[src/rtl/inst_loader_pkg.sv]
// rtl/inst_loader_pkg.sv - shared constants and FSM state codes for the boot-stream instruction loader
package inst_loader_pkg;

    // Length header and instruction words are both 4 bytes, little-endian.
    localparam int LEN_BYTES   = 4;
    localparam int INSTR_WIDTH = 32;
    localparam int BYTE_CNT_W  = $clog2(LEN_BYTES);

    typedef logic [2:0] state_t;

    localparam logic [2:0] ST_LEN   = 3'd0;
    localparam logic [2:0] ST_DATA  = 3'd1;
    localparam logic [2:0] ST_WRITE = 3'd2;
    localparam logic [2:0] ST_CHK   = 3'd3;
    localparam logic [2:0] ST_DONE  = 3'd4;
    localparam logic [2:0] ST_ERR   = 3'd5;

endpackage

[src/rtl/inst_loader_if.sv]
// rtl/inst_loader_if.sv - byte-stream input and instruction-memory write bus of the loader
//
// Signals:
//   in_byte / in_byte_valid / out_byte_ready : boot byte stream, consumed when valid & ready
//   out_IM_wr_en / out_IM_addr / out_IM_wr_data : one-cycle instruction-memory write
//   out_done_load_inst / out_load_error          : sticky completion / abort status
// Modports: slave = loader side, master = stream source / memory side.
interface inst_loader_if #(
    parameter int DATA_WIDTH = 64
);
    logic                  in_byte_valid;
    logic [7:0]            in_byte;
    logic                  out_byte_ready;
    logic                  out_IM_wr_en;
    logic [DATA_WIDTH-1:0] out_IM_addr;
    logic [31:0]           out_IM_wr_data;
    logic                  out_done_load_inst;
    logic                  out_load_error;

    modport slave (
        input  in_byte_valid, in_byte,
        output out_byte_ready, out_IM_wr_en, out_IM_addr, out_IM_wr_data,
        output out_done_load_inst, out_load_error
    );

    modport master (
        output in_byte_valid, in_byte,
        input  out_byte_ready, out_IM_wr_en, out_IM_addr, out_IM_wr_data,
        input  out_done_load_inst, out_load_error
    );
endinterface

[src/rtl/inst_loader_asm.sv]
// rtl/inst_loader_asm.sv - 4-byte little-endian word assembler with byte counter and full flag
//
// Ports:
//   i_clk, i_rst_n  : clock, asynchronous active-low reset
//   i_accept        : a byte is consumed this cycle
//   i_byte          : the byte being consumed
//   o_word          : last assembled word (registered)
//   o_word_next     : word as it will look after this cycle's byte is merged
//   o_complete      : this cycle's accepted byte completes a word
//   o_full          : o_word holds a complete word not yet followed by a new byte
module inst_loader_asm
    import inst_loader_pkg::*;
(
    input  logic                   i_clk,
    input  logic                   i_rst_n,
    input  logic                   i_accept,
    input  logic [7:0]             i_byte,
    output logic [INSTR_WIDTH-1:0] o_word,
    output logic [INSTR_WIDTH-1:0] o_word_next,
    output logic                   o_complete,
    output logic                   o_full
);
    logic [BYTE_CNT_W-1:0]  r_cnt;
    logic [INSTR_WIDTH-1:0] r_word;
    logic                   r_full;

    // Byte lane chosen by the counter: byte 0 lands in bits [7:0].
    always_comb begin
        o_word_next = r_word;
        o_word_next[8*r_cnt +: 8] = i_byte;
    end

    assign o_complete = i_accept && (r_cnt == BYTE_CNT_W'(LEN_BYTES - 1));
    assign o_word     = r_word;
    assign o_full     = r_full;

    always_ff @(posedge i_clk or negedge i_rst_n) begin
        if (!i_rst_n) begin
            r_cnt  <= '0;
            r_word <= '0;
            r_full <= 1'b0;
        end else if (i_accept) begin
            r_cnt  <= r_cnt + 1'b1;
            r_word <= o_word_next;
            r_full <= o_complete;
        end
    end
endmodule

[src/rtl/inst_loader.sv]
// rtl/inst_loader.sv - boot-stream loader: length header, instruction words, IM writes
//
// Ports:
//   in_Clk : clock
//   Rst_N  : asynchronous active-low reset
//   bus    : inst_loader_if.slave (byte stream in, IM write and status out)
// Optional feature: define LOADER_CHECKSUM_EN to require a trailing XOR checksum byte.
module inst_loader
    import inst_loader_pkg::*;
#(
    parameter int                    DATA_WIDTH = 64,
    parameter int                    MAX_WORDS  = 1024,
    parameter logic [DATA_WIDTH-1:0] BASE_ADDR  = '0
) (
    input  logic          in_Clk,
    input  logic          Rst_N,
    inst_loader_if.slave  bus
);
    localparam int IDX_W = $clog2(MAX_WORDS + 1);

`ifdef LOADER_CHECKSUM_EN
    localparam logic [2:0] ST_END = ST_CHK;
`else
    localparam logic [2:0] ST_END = ST_DONE;
`endif

    state_t                 r_state;
    state_t                 w_state_nxt;
    logic                   r_live;
    logic [IDX_W-1:0]       r_index;
    logic [IDX_W-1:0]       r_count;
    logic                   w_ready;
    logic                   w_accept;
    logic                   w_asm_accept;
    logic                   w_complete;
    logic                   w_full;
    logic                   w_len_ok;
    logic [INSTR_WIDTH-1:0] w_word;
    logic [INSTR_WIDTH-1:0] w_word_next;

    // r_live keeps ready low until the first edge after reset release.
    assign w_ready      = r_live && (r_state == ST_LEN || r_state == ST_DATA || r_state == ST_CHK);
    assign w_accept     = w_ready && bus.in_byte_valid;
    assign w_asm_accept = w_accept && (r_state == ST_LEN || r_state == ST_DATA);
    assign w_len_ok     = (w_word_next <= INSTR_WIDTH'(MAX_WORDS));

    inst_loader_asm u_asm (
        .i_clk       (in_Clk),
        .i_rst_n     (Rst_N),
        .i_accept    (w_asm_accept),
        .i_byte      (bus.in_byte),
        .o_word      (w_word),
        .o_word_next (w_word_next),
        .o_complete  (w_complete),
        .o_full      (w_full)
    );

`ifdef LOADER_CHECKSUM_EN
    logic [7:0] r_chk;

    always_ff @(posedge in_Clk or negedge Rst_N) begin
        if (!Rst_N) begin
            r_chk <= 8'h00;
        end else if (w_asm_accept) begin
            r_chk <= r_chk ^ bus.in_byte;
        end
    end
`endif

    always_comb begin
        w_state_nxt = r_state;
        case (r_state)
            ST_LEN: begin
                if (w_asm_accept && w_complete) begin
                    if (w_word_next == '0)  w_state_nxt = ST_END;
                    else if (!w_len_ok)     w_state_nxt = ST_ERR;
                    else                    w_state_nxt = ST_DATA;
                end
            end
            ST_DATA: begin
                if (w_asm_accept && w_complete) w_state_nxt = ST_WRITE;
            end
            ST_WRITE: begin
                if (r_index + 1'b1 == r_count) w_state_nxt = ST_END;
                else                           w_state_nxt = ST_DATA;
            end
            ST_CHK: begin
`ifdef LOADER_CHECKSUM_EN
                if (w_accept) w_state_nxt = (bus.in_byte == r_chk) ? ST_DONE : ST_ERR;
`else
                w_state_nxt = ST_ERR;
`endif
            end
            default: w_state_nxt = r_state;
        endcase
    end

    always_ff @(posedge in_Clk or negedge Rst_N) begin
        if (!Rst_N) begin
            r_state <= ST_LEN;
            r_live  <= 1'b0;
            r_index <= '0;
            r_count <= '0;
        end else begin
            r_live  <= 1'b1;
            r_state <= w_state_nxt;
            if (r_state == ST_LEN && w_asm_accept && w_complete && w_len_ok)
                r_count <= w_word_next[IDX_W-1:0];
            if (r_state == ST_WRITE)
                r_index <= r_index + 1'b1;
        end
    end

    assign bus.out_byte_ready     = w_ready;
    assign bus.out_IM_wr_en       = (r_state == ST_WRITE) && w_full;
    assign bus.out_IM_addr        = BASE_ADDR + (DATA_WIDTH'(r_index) << 2);
    assign bus.out_IM_wr_data     = w_word;
    assign bus.out_done_load_inst = (r_state == ST_DONE);
    assign bus.out_load_error     = (r_state == ST_ERR);
endmodule

[src/flat_wrapper.sv]
// flat-port wrapper written by rule: the top's interface ports become plain ports
module inst_loader_flat import inst_loader_pkg::*;
#(
    parameter int                    DATA_WIDTH = 64,
    parameter int                    MAX_WORDS  = 1024,
    parameter logic [DATA_WIDTH-1:0] BASE_ADDR  = '0
)
  (in_Clk, Rst_N, bus_in_byte_valid, bus_in_byte, bus_out_byte_ready, bus_out_IM_wr_en, bus_out_IM_addr, bus_out_IM_wr_data, bus_out_done_load_inst, bus_out_load_error);
  inst_loader_if #(.DATA_WIDTH(DATA_WIDTH)) bus_i ();
  input  logic in_Clk;
  input  logic Rst_N;
  input wire logic [$bits(bus_i.in_byte_valid)-1:0] bus_in_byte_valid;
  input wire logic [$bits(bus_i.in_byte)-1:0] bus_in_byte;
  output wire logic [$bits(bus_i.out_byte_ready)-1:0] bus_out_byte_ready;
  output wire logic [$bits(bus_i.out_IM_wr_en)-1:0] bus_out_IM_wr_en;
  output wire logic [$bits(bus_i.out_IM_addr)-1:0] bus_out_IM_addr;
  output wire logic [$bits(bus_i.out_IM_wr_data)-1:0] bus_out_IM_wr_data;
  output wire logic [$bits(bus_i.out_done_load_inst)-1:0] bus_out_done_load_inst;
  output wire logic [$bits(bus_i.out_load_error)-1:0] bus_out_load_error;
  assign bus_i.in_byte_valid = bus_in_byte_valid;
  assign bus_i.in_byte = bus_in_byte;
  assign bus_out_byte_ready = bus_i.out_byte_ready;
  assign bus_out_IM_wr_en = bus_i.out_IM_wr_en;
  assign bus_out_IM_addr = bus_i.out_IM_addr;
  assign bus_out_IM_wr_data = bus_i.out_IM_wr_data;
  assign bus_out_done_load_inst = bus_i.out_done_load_inst;
  assign bus_out_load_error = bus_i.out_load_error;
  inst_loader #(.DATA_WIDTH(DATA_WIDTH), .MAX_WORDS(MAX_WORDS), .BASE_ADDR(BASE_ADDR)) u_core (.in_Clk(in_Clk), .Rst_N(Rst_N), .bus(bus_i));
endmodule
[config.mk]
export PLATFORM = asap7
export DESIGN_NAME = inst_loader_flat
export DESIGN_NICKNAME = d
export VERILOG_FILES = /design/src/rtl/inst_loader_pkg.sv /design/src/rtl/inst_loader_if.sv /design/src/rtl/inst_loader_asm.sv /design/src/rtl/inst_loader.sv /design/src/flat_wrapper.sv
export SDC_FILE = /design/constraint.sdc
export NUM_CORES = 1
export LEC_CHECK = 0
export ABC_AREA = 0
export BUFFER_PORTS_ARGS = -buffer_cell BUFx2_ASAP7_75t_R
export CORE_ASPECT_RATIO = 0.9
export CORE_MARGIN = 1.2
export CORE_UTILIZATION = 55
export CORNER = TC
export CTS_CLUSTER_SIZE = 24
export DETAILED_ROUTE_END_ITERATION = 6
export PLACE_DENSITY = 0.82
export SKIP_LAST_GASP = 1
export SLEW_MARGIN = 5
export SYNTH_ARGS = -nofsm -noshare
export SYNTH_HDL_FRONTEND = slang
export SYNTH_SLANG_ARGS = --single-unit
[constraint.sdc]
# times in ps, capacitances in fF
create_clock -name in_Clk -period 380 [get_ports in_Clk]
set_clock_uncertainty 5 [all_clocks]
set_input_delay 38 -clock in_Clk [delete_from_list [all_inputs] [get_ports in_Clk]]
set_output_delay 38 -clock in_Clk [all_outputs]
set_load 2 [all_outputs]
==> flow_metrics.tcl, run 1 <==
set metrics [dict create \
    status "finished, final reports clean" \
    dieArea_um2 161 \
    tightest_slew_ps 266 \
    maxCapViolCount 0 \
    core_um2 102 \
    clock.fmax_mhz 2700 \
    hpwlAfterDp_um 980 \
    worstHoldPathCells 2 \
    drive_gt1_frac 0.277 \
    numCtsBuffers 9 \
    synth_flop_cell "DFFASRHQNx1" \
    layout.cells.non_filler 661 \
    clkLatencyLatePin_ps 62 \
    drtIter0Drc 184 \
    dieWidth_um 13.2 \
    crit_slowest_cell "DFFASRHQNx1" \
    drv_slew 0 \
    finalSetupViolations 0 \
    synth_warnings 1 \
    synth_common_cells "72 x BUFx2, 64 x INVx1, 61 x DFFASRHQNx1" \
    hold_path_class "in -> reg" \
    max_stage_delay_ps 85 \
    syn_inst 464 \
    rsz0062_at_grt "false" \
    cp_cell_sequence "BUFx6f > INVx1 > AND2x2 > AO21x1 > OA211x2 > OA211x2 > BUFx3 > AO21x1 > OAI21x1" \
    critPathMaxFanout 12 \
    routed_wirelength_mm 1.28 \
    ys_seq_area_frac 0.397 \
    htree_levels 3 \
    p_leak_nw 59.6 \
    tritoncts "built" \
    portBuffers 57 \
    routabilityCongestion 0.579 \
    synthArstFlopShare 1.00 \
    finalInstanceArea_um2 67.0 \
    num_vias 4457 \
    cts_resized 0 \
    synth_top_area_frac 0.397 \
    synth.ff_latch_count 61 \
    root_buffer "BUFx4" \
    fillers 555 \
    core.rowCount 35 \
    yosysMostFrequentCell "BUFx2" \
    routedWlPerCell_um 1.94 \
    viasPerCell 6.74 \
    clock-sinks 61 \
    overflow 0 \
    fin_util 0.660 \
    syn_area_um2 58.2 \
    clkTransAtPathRegs_ps 21 \
    antenna_cells 0 \
    synthToLayoutAreaGrowth_pct 15.2 \
    dr.pass1.iters 4 \
    grt_pass1_wl_mm 2.02 \
    min_period_ps 370 \
    cp_data_arrival_time_ps 409 \
    worst_setup_path_start_kind "flop" \
    netlist.top_cell.by_area "DFFASRHQNx1" \
    drt.antenna.violating_nets 0 \
    synth_cell_types 35 \
    cts.path.max_buffers 2 \
    placed_cell_area_um2 65.0 \
    critPathCaptureType "flop" \
    drc 0 \
    finalHoldViolations 0 \
    fp.dieH_um 12.2 \
    fin_ws_ps 10.2 \
    fin_setup_tns_ps 0 \
    track_usage 0.0961 \
    pin_count 111 \
    cts_hold_buf 0 \
    power_density_nw_per_um2 4320 \
    synth_area_per_cell_um2 0.125 \
    dpl.cell_count 644 \
    synthTopCellsByArea "DFFASRHQNx1 40%, BUFx2 9.0%, AO21x1 8.3%, AND3x1 6.5%, INVx1 4.8%" \
    min_period_over_period 0.973 \
    final_nets 598 \
    required_ps 419 \
    grt_max_degree 62 \
    place_ws_ps 3.04 \
    vdd_ir_drop_max_mv 2.48 \
    reg2reg_depth 9 \
    grt_pass1_vias 4129 \
    slew_headroom 0.169 \
    initial_utilization 0.573 \
    criticalPathCategory "reg -> reg" \
]
## area by class of cell
type                    instances  area, um^2  share of cell area
repair buffers                 78        6.05              0.0903
flip-flops and latches         61        23.1               0.345
clock buffers                  13        1.68              0.0250
clock inverters                 2       0.160             0.00239
tie cells                     115        5.03              0.0751
well taps                      70        2.04              0.0305
inverters                      65        2.86              0.0426
multi-input cells             257        26.1               0.389
## path summary, 6_finish.rpt
kind / startpoint / endpoint / slack, ps
min in group asynchronous: Rst_N / u_core.r_index[3] / 22
min reg2reg: u_core.u_asm.o_full / u_core.u_asm.o_full / 55
max: u_core.u_asm.r_cnt[0] / u_core.r_state[2] / 10
min: bus_in_byte[6] / u_core.u_asm.o_word[6] / 5
max reg2reg: u_core.u_asm.r_cnt[0] / u_core.r_state[2] / 10
max in group asynchronous: Rst_N / u_core.u_asm.r_cnt[1] / 293
## cells in the final DEF (no fill, tap or decap), types with 3 or more instances in the layout
cell and n:
AND5x1 6, AND4x1 12, OA211x2 7, AO21x1 55, TIELOx1 53, OR4x1 8
AND3x1 43, AOI21x1 9, OR5x1 4, AND2x2 18, TIEHIx1 62, OA21x2 20
BUFx4 9, OR3x1 12, DFFASRHQNx1 61, INVx1 64, NOR2x1 16, OR2x2 3
XNOR2x2 17, OAI21x1 4, BUFx3 20, NAND2x1 10, BUFx2 57
## per-stage QoR
stage          total power, mW  hold slack (ps)
2_1_floorplan            0.140             11.8
5_1_grt                  0.298             1.72
6_report                 0.289             4.57
3_5_place_dp             0.138             55.0
3_3_place_gp             0.138             53.6
4_1_cts                  0.290             2.17
## routing by layer
layer	global-route usage	vias up	share of wire	wire, um
M7	0	-	0	0
M6	0	0	0	0
M5	0.0363	0	0.055	70
M4	0.0352	81	0.14	185
M3	0.185	394	0.47	605
M2	0.216	2355	0.33	418
M1	-	1627	-	-
## where the power goes
part / switching [mW] / leakage (nW) / internal, mW / total (mW)
clock: 0.0695 / 2.34 / 0.0840 / 0.154
combinational: 0.0214 / 48.1 / 0.00313 / 0.0246
sequential: 0.0000412 / 9.18 / 0.111 / 0.111
total: 0.0909 / 59.6 / 0.198 / 0.289
## registers in the layout (all words and copies together) (netlist names)
name and cells:
u_core.u_asm.o_word 32, u_core.r_count 11, u_core.r_index 11, u_core.r_state 3, u_core.u_asm.r_cnt 2, u_core.r_live 1
u_core.u_asm.o_full 1
## critical path, delay by kind of cell, from the launching register on
family,cells,cell delay [ps]
AO/OA/AOI/OAI,5,147
buffers and inverters,3,79
flip-flops,1,85
AND/OR/NAND/NOR,1,33
## cells by family (layout without fill, tap and decap cells)
kind of cell           after synthesis  after routing  share of synthesized area
buffers and inverters              144            158                      0.153
AND/OR/NAND/NOR                    136            136                      0.219
AO/OA/AOI/OAI                      102            102                      0.177
flip-flops                          61             61                      0.397
XOR/XNOR                            19             19                     0.0526
other                                2            115                    0.00150
## timing repair
action | 4_1_cts | 5_1_grt
setup buffers | 0 | 2
endpoints found under the setup margin | 0 | 5
endpoints found under the hold margin | 0 | 0
No activity file was read; power rests on OpenSTA's default activity.
==> run 2, diff against run 1 <==
CORE_MARGIN = unset   (was 1.2)
==> run 2 against run 1 <==
Wire length decreased by 3.6%. Critical path type unchanged. First-iteration DRC count is 61% lower. Via count decreased by 1.2%. Combinational power about the same. Sequential power about the same. Die area shrank 6.2%. Worst hold slack improved by 0.54 ps. Sequential cell count unchanged. Largest power group unchanged.
==> flow_metrics.tcl, run 2 (synthesis gave the netlist of run 1 again) <==
set metrics [dict create \
    final_common_cell "INVx1" \
    tritoncts "built" \
    routed_wirelength_mm 1.23 \
    clock_power_share 0.511 \
    rrSetupSlack_ps 12 \
    largest_reg_flops 32 \
    clock-sinks 61 \
    fin_ws_ps 12.3 \
    grt_max_degree 62 \
    min_period_over_period 0.968 \
    finalSetupViolations 0 \
    drt.antenna.violating_nets 0 \
    final_nets 595 \
    cts_hold_buf 0 \
    fp.dieH_um 11.8 \
    grt_pass1_vias 4018 \
    startpoint "u_core.r_index[4]" \
    layout.cells.non_filler 658 \
    rsz0062_at_grt "false" \
    power_density_nw_per_um2 4170 \
    internal_power_mw 0.186 \
    fin_setup_tns_ps 0 \
    power.switching_mw 0.0917 \
    drv_slew 0 \
    dr.max_layer_used "M5" \
    htree_levels 3 \
    dieArea_um2 151 \
    num_vias 4403 \
    hpwlAfterDp_um 937 \
    fillers 572 \
    drc 0 \
    viasPerCell 6.69 \
    dr_wl_m4_um 185 \
    wl_m2_um 399 \
    maxCapViolCount 0 \
    dr.pass1.iters 4 \
    root_buffer "BUFx4" \
    hold_path_class "in -> reg" \
    p_leak_nw 58.8 \
    combPwrFrac 0.089 \
    cp_data_arrival_time_ps 407 \
    pwr-share-seq 0.400 \
    routedWlPerCell_um 1.88 \
    tightest_slew_ps 260 \
    numCtsBuffers 9 \
    final_cell_mix "64 x INVx1, 62 x TIEHIx1, 61 x DFFASRHQNx1, 57 x BUFx2, 55 x AO21x1" \
    r2r_start "u_core.r_index[4]" \
    min_period_ps 368 \
    routabilityCongestion 0.578 \
    clkTransAtPathRegs_ps 23 \
    r2r_end "u_core.r_state[0]" \
    criticalPathCategory "reg -> reg" \
    track_usage 0.0993 \
    reg2reg_depth 7 \
    portBuffers 57 \
    clock.fmax_mhz 2720 \
    required_ps 420 \
    place_ws_ps 4.52 \
    core.rowCount 35 \
    antenna_cells 0 \
    worst_setup_path_start_kind "flop" \
    endpoint "u_core.r_state[0]" \
    critPathMaxFanout 7 \
    initial_utilization 0.570 \
    vdd_ir_drop_max_mv 2.22 \
    clkLatencyLatePin_ps 62 \
    synthToLayoutAreaGrowth_pct 14.6 \
    status "finished, final reports clean" \
    dieWidth_um 12.8 \
    slew_headroom 0.186 \
    core_um2 102 \
    dpl.cell_count 642 \
    p_sw_frac 0.330 \
    finalHoldViolations 0 \
    cts.path.max_buffers 2 \
    overflow 0 \
    drive_gt1_frac 0.276 \
    grt_pass1_wl_mm 1.93 \
    route.m3.wl_um 583 \
    pin_count 111 \
    critPathCaptureType "flop" \
    drtIter0Drc 72 \
]
run 2: cell count changes in the layout (fill, tap and decap cells not counted):
cell	previous run	this run
NOR2x2	0	1
BUFx8	2	3
INVx3	1	2
NOR2x1	16	15
BUFx10	2	0
BUFx3	20	17
run 2: metal layers:
layer  track usage  vias up
M1               -     1620
M2           0.230     2292
M3           0.192      409
M4          0.0322       82
M5          0.0339        0
M6               0        0
M7               0        -
run 2: power by group through the flow:
stage	Clock [mW]	Combinational [mW]	Sequential [mW]
6_report	0.142	0.0247	0.111
5_1_grt	0.149	0.0265	0.111
4_1_cts	0.143	0.0239	0.111
3_5_place_dp	0	0.0239	0.115
3_3_place_gp	0	0.0238	0.115
2_1_floorplan	0	0.0257	0.115
run 2: repair_timing:
item,in CTS,in global routing
hold endpoints to repair,0,0
gates resized for setup,0,1
setup endpoints to repair,0,10
setup buffers,0,1
run 2: final cells by class:
cell class                      instances  area (um^2)  share of cell area
Inverter                               65         2.86              0.0429
Multi-Input combinational cell        257         26.1               0.392
Clock buffer                           12         1.44              0.0217
Timing Repair Buffer                   75         5.79              0.0869
Clock inverter                          3        0.233             0.00350
Tie cell                              115         5.03              0.0755
Sequential cell                        61         23.1               0.347
Tap cell                               70         2.04              0.0306
run 2: worst min path at each step:
stage | from | to | slack, ps | cells after the start
2_1_floorplan | Rst_N | u_core.r_count[0] | 12 | 0
3_3_place_gp | u_core.u_asm.o_full | u_core.u_asm.o_full | 54 | 1
3_5_place_dp | u_core.r_count[10] | u_core.r_count[10] | 55 | 1
4_1_cts | bus_in_byte[2] | u_core.u_asm.o_word[2] | 4 | 2
5_1_grt | bus_in_byte[2] | u_core.u_asm.o_word[2] | 3 | 2
6_report | bus_in_byte[2] | u_core.u_asm.o_word[2] | 5 | 2
run 2: worst max-delay path, cell delays in order, from the launching register on:
cell	delay, ps
DFFASRHQNx1	63
OR5x1	76
OR5x1	78
XNOR2x1	31
AO21x1	25
AOI21x1	20
OR4x1	22
AND3x2	27
run 2: per-stage QoR:
step                cell area (um^2)  total power, mW  utilization  hold WS, ps
floorplan                       63.1            0.140            -         11.8
global placement                64.8            0.138        0.635         53.7
detailed placement              64.8            0.139        0.635         55.5
CTS                             66.4            0.278        0.651         4.28
global route                    66.6            0.286        0.653         3.15
finish                          66.6            0.278        0.653         5.11
==> run 3, diff against run 2 <==
CORE_UTILIZATION = 50   (was 55)
PLACE_DENSITY = 0.79   (was 0.82)
clock period = 320 ps   (was 380 ps; I/O delays follow)
==> run 3 against run 2 <==
The flow now finishes with violations (setup timing). Cell area up 6.5%. Clock-buffer cell count up 2. Critical path depth up 2. First-iteration DRC count up 67%. Wire length up 5.6%. Die area up 8.3%. Combinational power up 32%. Worst hold slack worse by 2.1 ps. Sequential power up 19%. Via count up 4.0%. Worst setup slack worse by 26 ps. Global-route usage down 0.21 points. Critical path type unchanged. Highest routed layer unchanged.
==> flow_metrics.tcl, run 3 (synthesis gave the netlist of run 1 again) <==
set metrics [dict create \
    htree_levels 3 \
    slew_headroom 0.430 \
    cp_top_family "compound AO/OA/AOI/OAI gates" \
    min_period_ps 334 \
    fin_util 0.627 \
    pwr-share-seq 0.384 \
    dpl.cell_count 666 \
    dr.pass1.iters 3 \
    criticalPathCategory "reg -> reg" \
    overflow 0 \
    grt_max_degree 62 \
    combPwrFrac 0.095 \
    initial_utilization 0.514 \
    cts.path.max_buffers 2 \
    multi_input_area_um2 26.7 \
    crit_buf_inv 2 \
    largest_reg_flops 32 \
    drv_slew 0 \
    clkLatencyLatePin_ps 61 \
    startpoint "u_core.u_asm.r_cnt[0]" \
    viasPerCell 6.54 \
    drt.antenna.violating_nets 0 \
    p_sw_frac 0.306 \
    portBuffers 57 \
    crit_slowest_cell "DFFASRHQNx1" \
    grt_pass1_vias 4351 \
    cp_cell_sequence "BUFx6f > NAND2x2 > AND5x1 > AO21x1 > AND4x1 > OA211x2 > BUFx6f > AO21x1 > OA21x2" \
    wl_m2_um 439 \
    pin_count 111 \
    finalInstanceArea_um2 71.0 \
    routabilityCongestion 0.544 \
    cp_data_arrival_time_ps 371 \
    reg2reg_depth 9 \
    fin_ws_ps -13.9 \
    grt_pass1_wl_mm 2.06 \
    tritoncts "built" \
    worst_setup_path_start_kind "flop" \
    final_common_cell "BUFx2" \
    power_density_nw_per_um2 4840 \
    vdd_ir_drop_max_mv 1.59 \
    required_ps 357 \
    finalSetupViolations 13 \
    max_stage_delay_ps 71 \
    worstHoldPathCells 2 \
    num_vias 4577 \
    r2r_end "u_core.r_count[9]" \
    rsz0062_at_grt "true" \
    power.switching_mw 0.105 \
    core_um2 113 \
    clock.fmax_mhz 2990 \
    root_buffer "BUFx4" \
    place_ws_ps -18.8 \
    drc 0 \
    status "finished, violations left" \
    drtIter0Drc 120 \
    core.rowCount 37 \
    critPathMaxFanout 5 \
    fp.dieH_um 12.2 \
    final_nets 634 \
    hold_end "u_core.u_asm.o_word[8]" \
    critPathCaptureType "flop" \
    dieArea_um2 164 \
    placed_cell_area_um2 67.0 \
    finalHoldViolations 0 \
    hpwlAfterDp_um 979 \
    antenna_cells 0 \
    dieWidth_um 13.4 \
    final_cell_mix "66 x BUFx2, 63 x INVx1, 62 x TIEHIx1, 61 x DFFASRHQNx1, 55 x AO21x1" \
    layout.cells.non_filler 700 \
    tightest_slew_ps 182 \
    r2r_start "u_core.u_asm.r_cnt[0]" \
    fin_setup_tns_ps -142 \
    min_period_over_period 1.04 \
    hp-start "bus_in_byte[0]" \
    p_leak_nw 67.3 \
    hold_ws_ps 3.05 \
    clock-sinks 61 \
    track_usage 0.0972 \
    violations "setup timing" \
    routed_wirelength_mm 1.30 \
    maxCapViolCount 0 \
    routedWlPerCell_um 1.86 \
    regArea_um2 23.1 \
    rrSetupSlack_ps -14 \
    dr_wl_m4_um 139 \
    internal_power_mw 0.239 \
    clkTransAtPathRegs_ps 20 \
    synthToLayoutAreaGrowth_pct 22.0 \
    fillers 640 \
    power_mw 0.344 \
    hold_path_class "in -> reg" \
    clock_power_share 0.521 \
    route.m3.wl_um 677 \
    numCtsBuffers 9 \
    drive_gt1_frac 0.329 \
]
[run 3: cell types whose count changed in the layout (fill, tap and decap cells not counted), moves of 2 or more]
cell	previous run	this run
AND2x4	0	3
BUFx6f	1	6
NAND2x1	10	8
NAND2x2	0	2
AND2x2	18	15
BUFx10	0	2
BUFx2	57	66
BUFx3	17	43
[run 3: cell type report]
cell class                      instances  area share
Multi-Input combinational cell        257       0.376
Sequential cell                        61       0.326
Timing Repair Buffer                  114       0.132
Tie cell                              115      0.0709
Inverter                               65      0.0407
Tap cell                               74      0.0304
Clock buffer                           14      0.0246
[run 3: power by group through the flow]
stage          sequential (mW)  combinational (mW)  clock, mW
2_1_floorplan            0.136              0.0306          0
3_3_place_gp             0.136              0.0294          0
3_5_place_dp             0.136              0.0295          0
4_1_cts                  0.132              0.0308      0.180
5_1_grt                  0.132              0.0349      0.188
6_report                 0.132              0.0326      0.179
[run 3: layer usage]
layer  global-route usage  share of wire  vias up
M5                 0.0274          0.035        0
M4                 0.0307           0.11       73
M3                  0.207           0.52      334
M2                  0.208           0.34     2473
M1                      -              -     1697
M7                      0              0        -
M6                      0              0        0
[run 3: worst reg2reg max path, delay by kind of cell (launching register included)]
| family | cells | stage delay, ps |
|---|---|---|
| AO/OA/AOI/OAI | 4 | 100 |
| buffers and inverters | 2 | 53 |
| AND/OR/NAND/NOR | 3 | 87 |
| flip-flops | 1 | 71 |
[run 3: how the worst max path moves through the flow]
stage / endpoint / cells after the start
floorplan: u_core.r_state[0] / 9
global placement: u_core.r_count[7] / 9
detailed placement: u_core.r_state[2] / 9
CTS: u_core.r_state[0] / 7
global route: u_core.r_count[7] / 10
finish: u_core.r_count[9] / 9
[run 3: what timing repair did]
action,in CTS,in global routing
pin swaps,11,3
setup buffers,7,4
cloned,2,1
hold endpoints to repair,65,11
hold buffers,5,2
gates resized for setup,12,2
setup endpoints to repair,13,14
